Note: the PDK is modified. The flow below ran on IHP SG13G2 with a modified .lib file, in which the cells' delays, pin capacitances and power were randomly rescaled. The results are therefore not those of the original IHP SG13G2. The other PDK files (.lef, .gds, wire RC) are unchanged.

## config.mk

```make
export PLATFORM = ihp-sg13g2
export DESIGN_NAME = unsigned_mul_8x8_ha_array_reducer
export DESIGN_NICKNAME = d
export VERILOG_FILES = /design/src/rtl/unsigned_mul_8x8_pkg.sv /design/src/rtl/ha_array_weight.sv /design/src/rtl/unsigned_mul_8x8_ha_array_reducer.sv
export SDC_FILE = /design/constraint.sdc
export NUM_CORES = 1
export LEC_CHECK = 0
export BUFFER_PORTS_ARGS = -buffer_cell sg13g2_buf_4
export CAP_MARGIN = 40
export CORE_ASPECT_RATIO = 0.6
export CORE_UTILIZATION = 58
export CTS_BUF_LIST = sg13g2_buf_8
export DETAILED_ROUTE_END_ITERATION = 8
export LIB_FILES = /design/modified/sg13g2_stdcell_typ_1p20V_25C.lib
export MAX_ROUTING_LAYER = Metal4
export PLACE_DENSITY = 0.83
export SLEW_MARGIN = 15
export SYNTH_ARGS = -nofsm -noshare
export SYNTH_HDL_FRONTEND = slang
export SYNTH_SLANG_ARGS = --single-unit
```

## constraint.sdc

```tcl
create_clock -name clk -period 6.3 [get_ports clk]
set_clock_uncertainty 0.2 [all_clocks]
set_input_delay 0.63 -clock clk [delete_from_list [all_inputs] [get_ports clk]]
set_output_delay 0.63 -clock clk [all_outputs]
set_load 0.01 [all_outputs]
```

## src/rtl/unsigned_mul_8x8_pkg.sv

```systemverilog
// Shared widths, array count and FSM states for the 8x8 half-adder-array reducer.
package unsigned_mul_8x8_pkg;
  localparam int B_W        = 7;
  localparam int T_W        = 9;
  localparam int NUM_ARRAYS = 4;
  localparam int CNT_W      = $clog2(NUM_ARRAYS);
  localparam int ACC_W_DEF  = 17;

  typedef enum logic [1:0] {IDLE, ACC, DONE} state_e;
endpackage

```

## src/rtl/ha_array_weight.sv

```systemverilog
// Weighted value of one half-adder array: t at 4^k, b at 4^k * 4.
module ha_array_weight
  import unsigned_mul_8x8_pkg::*;
#(
  parameter int ACC_W = ACC_W_DEF
) (
  input  logic [B_W-1:0]   b,
  input  logic [T_W-1:0]   t,
  input  logic [CNT_W-1:0] k,
  output logic [ACC_W-1:0] v
);
  logic [ACC_W-1:0] t_ext, b_ext;

  assign t_ext = ACC_W'(t) << {k, 1'b0};
  assign b_ext = (ACC_W'(b) << 2) << {k, 1'b0};
  assign v     = t_ext + b_ext;
endmodule

```

## src/rtl/unsigned_mul_8x8_ha_array_reducer.sv

```systemverilog
// Captures four half-adder arrays, sums their weighted values one per cycle, saturates to OUT_W.
module unsigned_mul_8x8_ha_array_reducer
  import unsigned_mul_8x8_pkg::*;
#(
  parameter int OUT_W = 16,
  parameter int ACC_W = ACC_W_DEF
) (
  input  logic             clk,
  input  logic             rst_n,
  input  logic             in_valid,
  output logic             in_ready,
  input  logic [B_W-1:0]   ha_array_0_b,
  input  logic [B_W-1:0]   ha_array_1_b,
  input  logic [B_W-1:0]   ha_array_2_b,
  input  logic [B_W-1:0]   ha_array_3_b,
  input  logic [T_W-1:0]   ha_array_0_t,
  input  logic [T_W-1:0]   ha_array_1_t,
  input  logic [T_W-1:0]   ha_array_2_t,
  input  logic [T_W-1:0]   ha_array_3_t,
  output logic             out_valid,
  input  logic             out_ready,
  output logic [OUT_W-1:0] product,
  output logic             ovf
);
  localparam logic [ACC_W:0] MAX_OUT = (ACC_W+1)'((64'd1 << OUT_W) - 64'd1);

  logic [NUM_ARRAYS-1:0][B_W-1:0] b_in, b_q;
  logic [NUM_ARRAYS-1:0][T_W-1:0] t_in, t_q;
  state_e                         state, state_nxt;
  logic [CNT_W-1:0]               cnt;
  logic [ACC_W-1:0]               acc, v_sel;
  logic                           accept, sat;

  assign b_in = {ha_array_3_b, ha_array_2_b, ha_array_1_b, ha_array_0_b};
  assign t_in = {ha_array_3_t, ha_array_2_t, ha_array_1_t, ha_array_0_t};

  // Single weight unit, steered to the array selected by cnt.
  ha_array_weight #(.ACC_W(ACC_W)) u_weight (
    .b (b_q[cnt]),
    .t (t_q[cnt]),
    .k (cnt),
    .v (v_sel)
  );

  assign in_ready  = (state == IDLE);
  assign out_valid = (state == DONE);
  assign accept    = in_valid & in_ready;

  always_comb begin
    state_nxt = state;
    case (state)
      IDLE:    if (in_valid) state_nxt = ACC;
      ACC:     if (cnt == CNT_W'(NUM_ARRAYS-1)) state_nxt = DONE;
      DONE:    if (out_ready) state_nxt = IDLE;
      default: state_nxt = IDLE;
    endcase
  end

  always_ff @(posedge clk or negedge rst_n) begin
    if (!rst_n) state <= IDLE;
    else        state <= state_nxt;
  end

  always_ff @(posedge clk or negedge rst_n) begin
    if (!rst_n) begin
      b_q <= '0;
      t_q <= '0;
      acc <= '0;
      cnt <= '0;
    end else if (accept) begin
      b_q <= b_in;
      t_q <= t_in;
      acc <= '0;
      cnt <= '0;
    end else if (state == ACC) begin
      acc <= acc + v_sel;
      cnt <= cnt + CNT_W'(1);
    end
  end

  // Outputs are derived from the held accumulator and gated to zero outside DONE.
  assign sat     = ({1'b0, acc} > MAX_OUT);
  assign ovf     = out_valid & sat;
  assign product = !out_valid ? '0 : (sat ? '1 : OUT_W'(acc));
endmodule

```

## ihp-sg13g2_excerpts/config.mk

```make
# Some lines of ihp-sg13g2/config.mk
# The design's config.mk overrides what is set with ?=.
export DONT_USE_CELLS += \
sg13g2_lgcp_1 \
sg13g2_sighold \
sg13g2_slgcp_1 \
sg13g2_dfrbp_2
export CORE_MARGIN ?= 17.5
export PLACE_DENSITY ?= 0.65
export MIN_ROUTING_LAYER    ?= Metal2
export MAX_ROUTING_LAYER    ?= Metal5
```

## ihp-sg13g2_excerpts/tech.lef

```lef
# Some lines of ihp-sg13g2/lef/sg13g2_tech.lef
LAYER Metal2
  TYPE ROUTING ;
  DIRECTION VERTICAL ;
  PITCH 0.48 ;
  WIDTH 0.20 ;
END Metal2
LAYER Metal3
  TYPE ROUTING ;
  DIRECTION HORIZONTAL ;
  PITCH 0.42 ;
  WIDTH 0.20 ;
END Metal3
LAYER Metal4
  TYPE ROUTING ;
  DIRECTION VERTICAL ;
  PITCH 0.48 ;
  WIDTH 0.20 ;
END Metal4
LAYER Metal5
  TYPE ROUTING ;
  DIRECTION HORIZONTAL ;
  PITCH 0.42 ;
  WIDTH 0.20 ;
END Metal5
# Some lines of ihp-sg13g2/lef/sg13g2_stdcell.lef
SITE CoreSite
  CLASS CORE ;
  SIZE 0.48 BY 3.78 ;
END CoreSite
```

## ihp-sg13g2_excerpts/setRC.tcl

```tcl
# Some lines of ihp-sg13g2/setRC.tcl
# kohm/um and pF/um, for estimates until the routed wires are extracted.
set_layer_rc -layer Metal2 -resistance 2.53519E-03 -capacitance 1.69121E-04
set_layer_rc -layer Metal3 -resistance 1.54329E-03 -capacitance 1.82832E-04
set_layer_rc -layer Metal4 -resistance 6.31424E-04 -capacitance 1.66454E-04
set_layer_rc -layer Metal5 -resistance 6.84051E-04 -capacitance 8.57431E-05
set_wire_rc -signal -resistance 2.07259E-03 -capacitance 1.73072E-04
set_wire_rc -clock -resistance 2.48603E-03 -capacitance 1.44812E-04
```

## ihp-sg13g2_excerpts/modified/cells.lib

```liberty
/* modified .lib: these are not the original PDK's values */
/* Excerpt of the modified library that the flow read. Cells: for some kinds of gate, the type with
   the most instances after synthesis. It also covers part of the worst setup path after layout.
   Some of that path's arcs have their delay table, with only the index points near the path's slews
   and loads. Where several tables fit an arc's edges, the slowest sets its delay; tables that set
   no delay on this path are left out. The other tables are samples, cut to their first index
   points. Everything else is left out. */
/* /design/modified/sg13g2_stdcell_typ_1p20V_25C.lib (modified) */
library (sg13g2_stdcell_typ_1p20V_25C) {
  delay_model : table_lookup;
  capacitive_load_unit (1,pf);
  leakage_power_unit : "1pW";
  time_unit : "1ns";
  voltage_unit : "1V";
  nom_voltage : 1.2;
  power_lut_template (POWER_7x7ds1) {
    variable_1 : input_transition_time;
    variable_2 : total_output_net_capacitance;
  }
  lu_table_template (TIMING_DELAY_7x7ds1) {
    variable_1 : input_net_transition;
    variable_2 : total_output_net_capacitance;
  }
  power_lut_template (passive_POWER_7x1ds1) {
    variable_1 : input_transition_time;
  }
  cell (sg13g2_a21oi_1) {
    area : 9.072;
    cell_leakage_power : 129.359;
    pin (Y) {
      direction : "output";
      function : "!((A1*A2)+B1)";
      max_capacitance : 0.3;
    }
    pin (A1) {
      direction : "input";
      capacitance : 0.00277281;
      rise_capacitance : 0.00274705;
      fall_capacitance : 0.00279857;
    }
    pin (A2) {
      direction : "input";
      capacitance : 0.00280553;
      rise_capacitance : 0.00284815;
      fall_capacitance : 0.00276291;
    }
    pin (B1) {
      direction : "input";
      capacitance : 0.00264803;
      rise_capacitance : 0.0027129;
      fall_capacitance : 0.00258317;
    }
  }
  cell (sg13g2_a221oi_1) {
    area : 14.5152;
    pin (Y) {
      direction : "output";
      function : "!((A1*A2)+(B1*B2)+C1)";
      max_capacitance : 0.3;
      timing () {
        related_pin : "B2";
        timing_sense : negative_unate;
        timing_type : combinational;
        when : "(A1 * !A2 * B1 * !C1)";
        cell_rise (TIMING_DELAY_7x7ds1) {
          index_1 ("0.0966, 0.174, 0.3294");
          index_2 ("0.001, 0.0234");
          values ( \
            "0.119915, 0.297079", \
            "0.13859, 0.32062", \
            "0.167252, 0.36607" \
          );
        }
      }
    }
    pin (A1) {
      direction : "input";
      capacitance : 0.00272923;
      rise_capacitance : 0.00270595;
      fall_capacitance : 0.0027525;
    }
    pin (A2) {
      direction : "input";
      capacitance : 0.00276227;
      rise_capacitance : 0.0028067;
      fall_capacitance : 0.00271785;
    }
    pin (B1) {
      direction : "input";
      capacitance : 0.00269057;
      rise_capacitance : 0.00268291;
      fall_capacitance : 0.00269822;
    }
    pin (B2) {
      direction : "input";
      capacitance : 0.00277894;
      rise_capacitance : 0.00283843;
      fall_capacitance : 0.00271946;
    }
    pin (C1) {
      direction : "input";
      capacitance : 0.00262743;
      rise_capacitance : 0.0026987;
      fall_capacitance : 0.00255616;
    }
  }
  cell (sg13g2_and2_1) {
    area : 9.072;
    cell_leakage_power : 218.8;
    pin (X) {
      direction : "output";
      function : "(A*B)";
      max_capacitance : 0.3;
      timing () {
        related_pin : "A";
        timing_sense : positive_unate;
        timing_type : combinational;
        cell_rise (TIMING_DELAY_7x7ds1) {
          index_1 ("0.0186, 0.0966, 0.174");
          index_2 ("0.001, 0.0234");
          values ( \
            "0.0643086, 0.13103", \
            "0.0955326, 0.163198", \
            "0.116023, 0.184489" \
          );
        }
      }
    }
    pin (A) {
      direction : "input";
      capacitance : 0.00274596;
      rise_capacitance : 0.00274792;
      fall_capacitance : 0.002744;
    }
    pin (B) {
      direction : "input";
      capacitance : 0.00273901;
      rise_capacitance : 0.00279666;
      fall_capacitance : 0.00268136;
    }
  }
  cell (sg13g2_buf_1) {
    area : 7.2576;
    cell_leakage_power : 86.0473;
    pin (X) {
      direction : "output";
      function : "A";
      max_capacitance : 0.3;
      timing () {
        related_pin : "A";
        timing_sense : positive_unate;
        timing_type : combinational;
        cell_rise (TIMING_DELAY_7x7ds1) {
          index_1 ("0.0186, 0.0966, 0.174");
          index_2 ("0.0234, 0.039, 0.0648, 0.108");
          values ( \
            "0.0830268, 0.114402, 0.16619, 0.252698", \
            "0.107444, 0.13887, 0.190577, 0.277217", \
            "0.122961, 0.154327, 0.206121, 0.292645" \
          );
        }
      }
    }
    pin (A) {
      direction : "input";
      capacitance : 0.00178808;
      rise_capacitance : 0.00181126;
      fall_capacitance : 0.0017649;
    }
  }
  cell (sg13g2_dfrbpq_1) {
    area : 48.9888;
    cell_leakage_power : 515.621;
    pin (Q) {
      direction : "output";
      function : "IQ";
      max_capacitance : 0.3;
      timing () {
        related_pin : "CLK";
        timing_sense : non_unate;
        timing_type : rising_edge;
        cell_rise (TIMING_DELAY_7x7ds1) {
          index_1 ("0.0186, 0.0966");
          index_2 ("0.001, 0.0234");
          values ( \
            "0.157875, 0.223772", \
            "0.195822, 0.262299" \
          );
        }
      }
    }
    pin (CLK) {
      direction : "input";
      capacitance : 0.00276968;
      rise_capacitance : 0.00296935;
      fall_capacitance : 0.00253673;
      internal_power () {
        rise_power (passive_POWER_7x1ds1) {
          index_1 ("0.0186, 0.0966, 0.174");
          values ( \
            "0.0177853, 0.0171634, 0.0172059" \
          );
        }
      }
    }
    pin (D) {
      direction : "input";
      capacitance : 0.00141962;
      rise_capacitance : 0.00140953;
      fall_capacitance : 0.00142972;
    }
    pin (RESET_B) {
      direction : "input";
      capacitance : 0.00508666;
      rise_capacitance : 0.00509659;
      fall_capacitance : 0.00507838;
    }
    ff (IQ,IQN) {
      clear : "RESET_B'";
      clocked_on : "CLK";
      next_state : "D";
    }
  }
  cell (sg13g2_inv_1) {
    area : 5.4432;
    cell_leakage_power : 85.0543;
    pin (Y) {
      direction : "output";
      function : "!(A)";
      max_capacitance : 0.3;
      timing () {
        related_pin : "A";
        timing_sense : negative_unate;
        timing_type : combinational;
        cell_rise (TIMING_DELAY_7x7ds1) {
          index_1 ("0.0186, 0.0966, 0.174");
          index_2 ("0.001, 0.0234");
          values ( \
            "0.0199478, 0.08235", \
            "0.0386384, 0.123558", \
            "0.0479755, 0.156199" \
          );
        }
      }
    }
    pin (A) {
      direction : "input";
      capacitance : 0.00235131;
      rise_capacitance : 0.00239374;
      fall_capacitance : 0.00230888;
    }
  }
  cell (sg13g2_mux2_1) {
    area : 18.144;
    cell_leakage_power : 204.461;
    pin (X) {
      direction : "output";
      function : "(!S*A0)+(S*A1)";
      max_capacitance : 0.3;
      timing () {
        related_pin : "S";
        timing_sense : negative_unate;
        timing_type : combinational;
        when : "(A0 * !A1)";
        cell_fall (TIMING_DELAY_7x7ds1) {
          index_1 ("0.0186, 0.0966, 0.174");
          index_2 ("0.001, 0.0234, 0.039");
          values ( \
            "0.142765, 0.210825, 0.248035", \
            "0.177152, 0.245137, 0.282473", \
            "0.199064, 0.266928, 0.304418" \
          );
        }
      }
      internal_power () {
        related_pin : "S";
        rise_power (POWER_7x7ds1) {
          index_1 ("0.0186, 0.0966");
          index_2 ("0.001, 0.0234, 0.039");
          values ( \
            "0.0178812, 0.018631, 0.0186852", \
            "0.0177013, 0.0184131, 0.0185281" \
          );
        }
      }
    }
    pin (A0) {
      direction : "input";
      capacitance : 0.00236347;
      rise_capacitance : 0.00239956;
      fall_capacitance : 0.00232737;
    }
    pin (A1) {
      direction : "input";
      capacitance : 0.00245192;
      rise_capacitance : 0.00248787;
      fall_capacitance : 0.00241597;
    }
    pin (S) {
      direction : "input";
      capacitance : 0.00429276;
      rise_capacitance : 0.0043321;
      fall_capacitance : 0.00425343;
    }
  }
  cell (sg13g2_nand2_1) {
    area : 7.2576;
    cell_leakage_power : 66.6214;
    pin (Y) {
      direction : "output";
      function : "!(A*B)";
      max_capacitance : 0.3;
      timing () {
        related_pin : "A";
        timing_sense : negative_unate;
        timing_type : combinational;
        cell_rise (TIMING_DELAY_7x7ds1) {
          index_1 ("0.0186, 0.0966");
          index_2 ("0.001, 0.0234, 0.039");
          values ( \
            "0.0190831, 0.0729627, 0.109281", \
            "0.0367127, 0.108791, 0.146404" \
          );
        }
      }
    }
    pin (A) {
      direction : "input";
      capacitance : 0.00320338;
      rise_capacitance : 0.00324968;
      fall_capacitance : 0.00315708;
    }
    pin (B) {
      direction : "input";
      capacitance : 0.00330571;
      rise_capacitance : 0.00343659;
      fall_capacitance : 0.00317482;
    }
  }
  cell (sg13g2_nor2_1) {
    area : 7.2576;
    cell_leakage_power : 64.6803;
    pin (Y) {
      direction : "output";
      function : "!(A+B)";
      max_capacitance : 0.3;
      timing () {
        related_pin : "B";
        timing_sense : negative_unate;
        timing_type : combinational;
        cell_fall (TIMING_DELAY_7x7ds1) {
          index_1 ("0.174, 0.3294");
          index_2 ("0.001, 0.0234");
          values ( \
            "0.0719976, 0.203487", \
            "0.0909073, 0.271338" \
          );
        }
      }
    }
    pin (A) {
      direction : "input";
      capacitance : 0.00297987;
      rise_capacitance : 0.00295194;
      fall_capacitance : 0.0030078;
    }
    pin (B) {
      direction : "input";
      capacitance : 0.00286068;
      rise_capacitance : 0.00293291;
      fall_capacitance : 0.00278843;
    }
  }
  cell (sg13g2_o21ai_1) {
    area : 9.072;
    cell_leakage_power : 187.427;
    pin (Y) {
      direction : "output";
      function : "!((A1+A2)*B1)";
      max_capacitance : 0.3;
      timing () {
        related_pin : "A1";
        timing_sense : negative_unate;
        timing_type : combinational;
        cell_fall (TIMING_DELAY_7x7ds1) {
          index_1 ("0.174, 0.3294");
          index_2 ("0.001, 0.0234");
          values ( \
            "0.0817963, 0.187731", \
            "0.101438, 0.23164" \
          );
        }
      }
    }
    pin (A1) {
      direction : "input";
      capacitance : 0.00252866;
      rise_capacitance : 0.00259813;
      fall_capacitance : 0.00245919;
    }
    pin (A2) {
      direction : "input";
      capacitance : 0.00250545;
      rise_capacitance : 0.00264566;
      fall_capacitance : 0.00236525;
    }
    pin (B1) {
      direction : "input";
      capacitance : 0.00240722;
      rise_capacitance : 0.00247472;
      fall_capacitance : 0.00233973;
    }
  }
  cell (sg13g2_or2_1) {
    area : 9.072;
    cell_leakage_power : 179.236;
    pin (X) {
      direction : "output";
      function : "(A+B)";
      max_capacitance : 0.3;
      timing () {
        related_pin : "A";
        timing_sense : positive_unate;
        timing_type : combinational;
        cell_rise (TIMING_DELAY_7x7ds1) {
          index_1 ("0.0186, 0.0966, 0.174");
          index_2 ("0.001, 0.0234, 0.039");
          values ( \
            "0.0631307, 0.137022, 0.185667", \
            "0.104754, 0.179231, 0.227936", \
            "0.131597, 0.207048, 0.255706" \
          );
        }
      }
    }
    pin (A) {
      direction : "input";
      capacitance : 0.00246875;
      rise_capacitance : 0.0024593;
      fall_capacitance : 0.00247819;
    }
    pin (B) {
      direction : "input";
      capacitance : 0.00229712;
      rise_capacitance : 0.00234896;
      fall_capacitance : 0.00224527;
    }
  }
  cell (sg13g2_xnor2_1) {
    area : 14.5152;
    cell_leakage_power : 173.343;
    pin (Y) {
      direction : "output";
      function : "!(A^B)";
      max_capacitance : 0.3;
      timing () {
        related_pin : "B";
        timing_sense : positive_unate;
        timing_type : combinational;
        when : "A";
        cell_fall (TIMING_DELAY_7x7ds1) {
          index_1 ("0.0186, 0.0966, 0.174");
          index_2 ("0.001, 0.0234");
          values ( \
            "0.0539549, 0.122393", \
            "0.0779685, 0.148216", \
            "0.093561, 0.164676" \
          );
        }
      }
      internal_power () {
        related_pin : "B";
        rise_power (POWER_7x7ds1) {
          index_1 ("0.0186, 0.0966, 0.174");
          index_2 ("0.001, 0.0234");
          values ( \
            "0.0127275, 0.0126746", \
            "0.012188, 0.0124402", \
            "0.0121969, 0.0124625" \
          );
        }
      }
    }
    pin (A) {
      direction : "input";
      capacitance : 0.00483474;
      rise_capacitance : 0.00486328;
      fall_capacitance : 0.0048062;
    }
    pin (B) {
      direction : "input";
      capacitance : 0.00437595;
      rise_capacitance : 0.00439426;
      fall_capacitance : 0.00435763;
    }
  }
}
```

The following results are with the modified .lib, not the original.
# Word level (Yosys, flattened, before mapping)
# Index checks and enable logic that the tools add are counted.
dict set report classes {
  n_addsub 3
  order_cmp 2
  eq_ne 6
  shifts 2
  muxes 14
  n_bitwise 2
  n_reduce_logical 3
}
# operator n
set op_table {}
lappend op_table {{adder 17 bit} 2}
lappend op_table {{two-way mux 17 bit} 2}
lappend op_table {{left shift 9 x 3 -> 17 bit} 2}
lappend op_table {{two-way mux 16 bit} 2}
lappend op_table {{binary-select mux 9 bit (select 2 bit)} 1}
lappend op_table {{> comparator 17 x 16 -> 1 bit (second input constant)} 1}
lappend op_table {{binary-select mux 7 bit (select 2 bit)} 1}
lappend op_table {{two-way mux 2 bit} 5}
lappend op_table {{two-way mux 9 bit} 1}
lappend op_table {{two-way mux 7 bit} 1}
lappend op_table {{one-hot mux 2 bit (3 select lines)} 1}
lappend op_table {{equality test 2 bit (second input constant)} 2}
lappend op_table {{!= test 2 bit (second input constant)} 2}
lappend op_table {{less-than comparator 2 x 3 -> 1 bit (second input constant)} 1}
lappend op_table {{AND reduction 3 bit} 1}
lappend op_table {{adder 2 x 1 -> 2 bit (second input constant)} 1}
lappend op_table {{AND 1 bit} 2}
lappend op_table {{equality test 2 x 1 -> 1 bit (second input constant)} 1}
lappend op_table {{logical NOT 2 bit} 1}
lappend op_table {{!= test 2 x 1 -> 1 bit (second input constant)} 1}
lappend op_table {{nonzero test 2 bit} 1}
dict set report word_totals {
  ff_bits 85
  input_bits 68
  output_inout_bits 19
  wordCells 43
}

# Logic depth before layout (Yosys ltp)
dict set report logic_depth {
  word_depth 7
  mapped_depth 16
  ltp_nobuf 13
}

# Cells and area by module
# From an unflattened synthesis, not the netlist that was laid out.
dict set report hier_totals {
  cells_unflattened 597
  area_unflattened_um2 10405.2
}
# mod n_inst cells_per_inst area_per_inst_um2
set modules_own_cells {}
lappend modules_own_cells {unsigned_mul_8x8_ha_array_reducer 1 428 8474.9}
lappend modules_own_cells {ha_array_weight 1 169 1930.3}

# Least setup slack after synthesis
# Ideal clock, no wire load.
dict set report synth_timing {
  path_kind {register to register}
  startpoint {reg cnt[0]}
  endpoint {reg acc[16]}
  setup_time_ns 0.124
  arrival_ns 2.048
  setup_slack_ns 3.929
  stages_incl_launch_ff 15
  synth_period_minus_slack_ns 2.371
  cell_sequence {dfrbpq_1 > buf_16 > nor2b_2 > a221oi_1 > nand3_1 > nor2b_2 > o21ai_1 > a221oi_1 > nor3_2 > nor4_2 > o21ai_1 > a221oi_1 > nor2_1 > a22oi_1 > mux2_1}
}
dict set report synth_between {
  elab_chain_len 7
  word_cells_on_any_way 10
  cone_classes {add/sub (2); shift (2); mux (6)}
}
# element line
set synth_rtl {}
lappend synth_rtl {{start: declaration} unsigned_mul_8x8_ha_array_reducer.sv:30} ;# logic [CNT_W-1:0] cnt;
lappend synth_rtl {{start signal: assignment} unsigned_mul_8x8_ha_array_reducer.sv:77} ;# cnt <= cnt + CNT_W'(1);
lappend synth_rtl {{binary-select mux 9 bit (select 2 bit) or binary-select mux 7 bit (select 2 bit) (tied branches)} {unsigned_mul_8x8_ha_array_reducer.sv:40, unsigned_mul_8x8_ha_array_reducer.sv:39}}
lappend synth_rtl {{two-way mux 9 bit (not written as such) or two-way mux 7 bit (tied branches)} {unsigned_mul_8x8_ha_array_reducer.sv:40, unsigned_mul_8x8_ha_array_reducer.sv:39}}
lappend synth_rtl {{left shift 9 x 3 -> 17 bit, on equally long branches} {ha_array_weight.sv:14, ha_array_weight.sv:15}}
lappend synth_rtl {{adder 17 bit *} ha_array_weight.sv:16} ;# assign v = t_ext + b_ext;
lappend synth_rtl {{adder 17 bit *} unsigned_mul_8x8_ha_array_reducer.sv:76} ;# acc <= acc + v_sel;
lappend synth_rtl {{two-way mux 17 bit *} unsigned_mul_8x8_ha_array_reducer.sv:75} ;# end else if (state == ACC) begin
lappend synth_rtl {{two-way mux 17 bit *} unsigned_mul_8x8_ha_array_reducer.sv:70} ;# end else if (accept) begin
lappend synth_rtl {{end signal: assignment} unsigned_mul_8x8_ha_array_reducer.sv:76}
lappend synth_rtl {{end: declaration} unsigned_mul_8x8_ha_array_reducer.sv:31} ;# logic [ACC_W-1:0] acc, v_sel;
# Mark *: on every way between the ends. The rest lies on a longest branch, timed or not. The select of a mux whose other input is x is not followed.
# A chain may end at the register's enable or synchronous reset.

# Final worst setup path
# Ends and elaborated chain as after synthesis.

# Use of the excerpt's cells after synthesis
# cell_type n area_um2
set synth_cell_usage {}
lappend synth_cell_usage {dfrbpq_1 85 4164.0}
lappend synth_cell_usage {mux2_1 78 1415.2}
lappend synth_cell_usage {o21ai_1 41 372.0}
lappend synth_cell_usage {nand2_1 41 297.6}
lappend synth_cell_usage {xnor2_1 39 566.1}
lappend synth_cell_usage {a21oi_1 38 344.7}
lappend synth_cell_usage {nor2_1 34 246.8}
lappend synth_cell_usage {buf_1 30 217.7}
lappend synth_cell_usage {inv_1 29 157.9}
lappend synth_cell_usage {and2_1 11 99.8}
lappend synth_cell_usage {a221oi_1 8 116.1}
lappend synth_cell_usage {or2_1 8 72.6}
lappend synth_cell_usage {{types not in the excerpt (22)} 94 1193.5}
lappend synth_cell_usage {{all cells} 536 9263.9}

# Slew, load and delay along the final worst setup path
# Extracted parasitics: loads include the wires, and delays are computed at the effective capacitance, not at the whole load.
dict set report layout_launch {
  path_kind {register to register}
  launch_clock_arrival_ns 0.1460
}
# cell_type pins edges wire_delay_in_ns in_slew_ns output_load_pF cell_delay_ns t_out_ns
set layout_arcs {}
lappend layout_arcs {dfrbpq_1 CLK->Q rise->rise 0.0000 0.0198 0.0051 0.1705 0.3164}
lappend layout_arcs {buf_1 A->X rise->rise 0.0000 0.0321 0.0301 0.1006 0.4170}
lappend layout_arcs {buf_1 A->X rise->rise 0.0002 0.0924 0.0339 0.1268 0.5439}
lappend layout_arcs {buf_1 A->X rise->rise 0.0004 0.1036 0.0330 0.1278 0.6722}
lappend layout_arcs {buf_1 A->X rise->rise 0.0005 0.1010 0.0512 0.1637 0.8364}
lappend layout_arcs {mux2_1 S->X rise->fall 0.0007 0.1535 0.0119 0.2262 1.0634}
lappend layout_arcs {xnor2_1 B->Y fall->fall 0.0001 0.0615 0.0166 0.1155 1.1789}
lappend layout_arcs {xnor2_1 B->Y fall->fall 0.0002 0.0869 0.0180 0.1280 1.3071}
lappend layout_arcs {a21o_1 A1->X fall->fall 0.0004 0.0933 0.0048 0.1157 1.4232}
lappend layout_arcs {a221oi_1 B1->Y fall->rise 0.0000 0.0291 0.0162 0.2068 1.6300}
lappend layout_arcs {nor3_2 C->Y rise->fall 0.0002 0.2278 0.0062 0.0951 1.7253}
lappend layout_arcs {nor4_2 C->Y fall->rise 0.0000 0.0692 0.0212 0.3020 2.0274}
lappend layout_arcs {o21ai_1 A1->Y rise->fall 0.0002 0.3047 0.0144 0.1737 2.2013}
lappend layout_arcs {a221oi_1 B2->Y fall->rise 0.0001 0.1212 0.0146 0.2345 2.4359}
lappend layout_arcs {nor2_1 B->Y rise->fall 0.0001 0.2140 0.0035 0.0932 2.5292}
lappend layout_arcs {a22oi_1 A2->Y fall->rise 0.0000 0.0669 0.0059 0.0958 2.6251}
lappend layout_arcs {mux2_1 S->X rise->fall 0.0001 0.0790 0.0023 0.1732 2.7984}
dict set report layout_path_end {
  arrival_ns 2.7984
  t_required_ns 6.1255
  setup_slack_ns 3.3271
}

The following results are with the modified .lib, not the original.
==> results.toml <==
[grt]
antenna_found_initial = 0
groute.usage.overall = 0.126
gr-total-overflow = 0
grt_pass1_vias = 4463
grt_max_degree = 17
grt_pass1_wl_um = 27800

[finish]
fin_nets = 719
antenna_cells = 0
layout_commonest_cell = "buf_4"
final_cell_mix = "buf_4 (86), dfrbpq_1 (85), mux2_1 (78), buf_1 (45)"
area_growth_pct = 18.5
drive_above_1_share = 0.165

[floorplan]
start_util = 0.602
core_area_mm2 = 0.0154
taps = 0
die_w_um = 198
num_rows = 25
ios = 87
fp.dieArea_mm2 = 0.0263
die_h_um = 133

[logic_synthesis]
yosysWarnings = 1
synth_flop_cell = "dfrbpq_1"
synth_area_per_cell_um2 = 17.3
synth_area_leaders = "dfrbpq_1 (45%), mux2_1 (15%), xnor2_1 (6.1%), o21ai_1 (4.0%), a21oi_1 (3.7%)"
syn-cell-area_mm2 = 0.00926
netlist_instances = 536
synthDistinctLibCells = 34
ys_seq_area_frac = 0.449
ys_seq_elements = 85
yosysTopAreaCell = "dfrbpq_1"
synth_fp_nets = 604
synth_top_area_share = 0.449

[worst_setup_path]
crit_chain = "buf_1 -> buf_1 -> buf_1 -> buf_1 -> mux2_1 -> xnor2_1 -> xnor2_1 -> a21o_1 -> a221oi_1 -> nor3_2 -> nor4_2 -> o21ai_1 -> a221oi_1 -> nor2_1 -> a22oi_1 -> mux2_1"
cp_top_family = "compound AO/OA/AOI/OAI gates"
cp-end-kind = "flip-flop"
cp_num_buf_inv = 4
crit_path_max_fanout = 8
crit_top_cell = "buf_1"
max_stage_delay_ns = 0.30
critPathSlowestCell = "nor4_2"
worstPathArrival_ns = 2.80
worstSetupPathType = "reg2reg"
critPathLaunchType = "flip-flop"
crit_required_ns = 6.13

[sta]
fmax_mhz = 336
worst_pin_slew_ns = 0.305
drv_fanout = 1
rsz0062_at_grt = "no"
finalMaxSlewViolations = 0
slew-limit-headroom = 0.878
finalSetupViolations = 0
finalCritPeriodShare = 0.472
hold_violations = 0
setup_tns_ns = 0
period_needed_ns = 2.97

[clock_tree]
clk_path_buf_depth = 2
cts_buffers = 17
path_clk_slew_ns = 0.02
htreeDepth = 4
cts_tree = "built"
ctsResizeCount = 0
root_buffer = "buf_8"
cts_setup_buffers = 0
ctsHoldBuffers = 0
clock_latency_ns = 0.15
clock_sinks = 85

[min_path]
hold_path_class = "reg2reg"

[run]
cap_violations = 0

[placement]
place_hpwl_um = 14000
gp_congestion = 0.641
portBuffers = 86

[routing]
drt-pass1-iter-count = 4
wl_per_cell_um = 26.2
vias = 4119
wirelength_um = 17300
drtAntennaViolNets = 0
first_iter_violations = 256
route.detailed.drc = 0
vias_per_cell = 6.24

[status]
status = "complete, but fails checks"
violations = "fanout limit"
## Yosys cell counts, drive strengths merged (9+ instances only)
cell,count
inv,29
buf,35
xnor2,39
o21ai,41
a21o,11
and2,11
xor2,9
a22oi,10
mux2,78
a21oi,38
nand3,17
nor2,35
nor2b,11
dfrbpq,85
nand2,41
## metrics by stage
step | hold slack (ns) | cells | cell area, um^2 | util | setup slack (ns)
after global placement | 0.0640 | 632 | 10500 | 0.684 | 3.52
after floorplan | 0.0541 | 536 | 9260 | - | 3.93
final | 0.0846 | 660 | 11000 | 0.714 | 3.33
after detailed placement | 0.0768 | 632 | 10500 | 0.684 | 3.38
after CTS | 0.0826 | 660 | 11000 | 0.714 | 3.36
after global routing | 0.0962 | 660 | 11000 | 0.714 | 3.04
## worst register-to-register path: cells and delay by family, from the launching register on
family	cells	stage delay [ns]
AOI/OAI and AO/OA	5	0.83
xor gates and xnor gates	2	0.25
buffers and inverters	4	0.52
DFF	1	0.17
muxes	2	0.40
and+or+nand+nor	3	0.49
## routing by layer
layer   routed length, um  part of all wire  global-route usage  up-vias
Metal4                519             0.030             0.00171        0
Metal1                  -                 -                   -     2147
Metal3               7940              0.46               0.151      104
Metal5                  0                 0                   -        -
Metal2               8870              0.51               0.218     1868
## worst paths after layout
| check | startpoint | to | slack, ns | cells after the start |
|---|---|---|---|---|
| max | cnt[0] | acc[16] | 3.33 | 16 |
| min | acc[10] | acc[10] | 0.08 | 2 |
| max reg2reg | cnt[0] | acc[16] | 3.33 | 16 |
| min reg2reg | acc[10] | acc[10] | 0.08 | 2 |
| max in group asynchronous | rst_n | t_q[30] | 4.78 | 5 |
| min in group asynchronous | rst_n | t_q[9] | 0.45 | 1 |
## kinds of logic after synthesis
logic type	count (synthesis)	synth area share
simple gates	149	0.138
compound gates	108	0.117
flops	85	0.449
mux	82	0.169
buf+inv	64	0.0515
xor+xnor	48	0.0752
## flip-flops by register name, summed over array words and instances (netlist names)
| name | cells |
|---|---|
| cnt | 2 |
| state | 2 |
| b_q | 28 |
| t_q | 36 |
| acc | 17 |
## final cells by class
| type | count | area (um^2) |
|---|---|---|
| flip-flops and latches | 85 | 4160 |
| repair buffers | 131 | 1570 |
| clock inverters | 11 | 59.9 |
| multi-input cells | 387 | 4620 |
| clock buffers | 17 | 401 |
| fillers | 683 | 4400 |
| inverters | 29 | 158 |
Power is left out: the tool's default activity adds up to more than one toggle a clock period on the data nets, which glitch-free logic cannot reach.
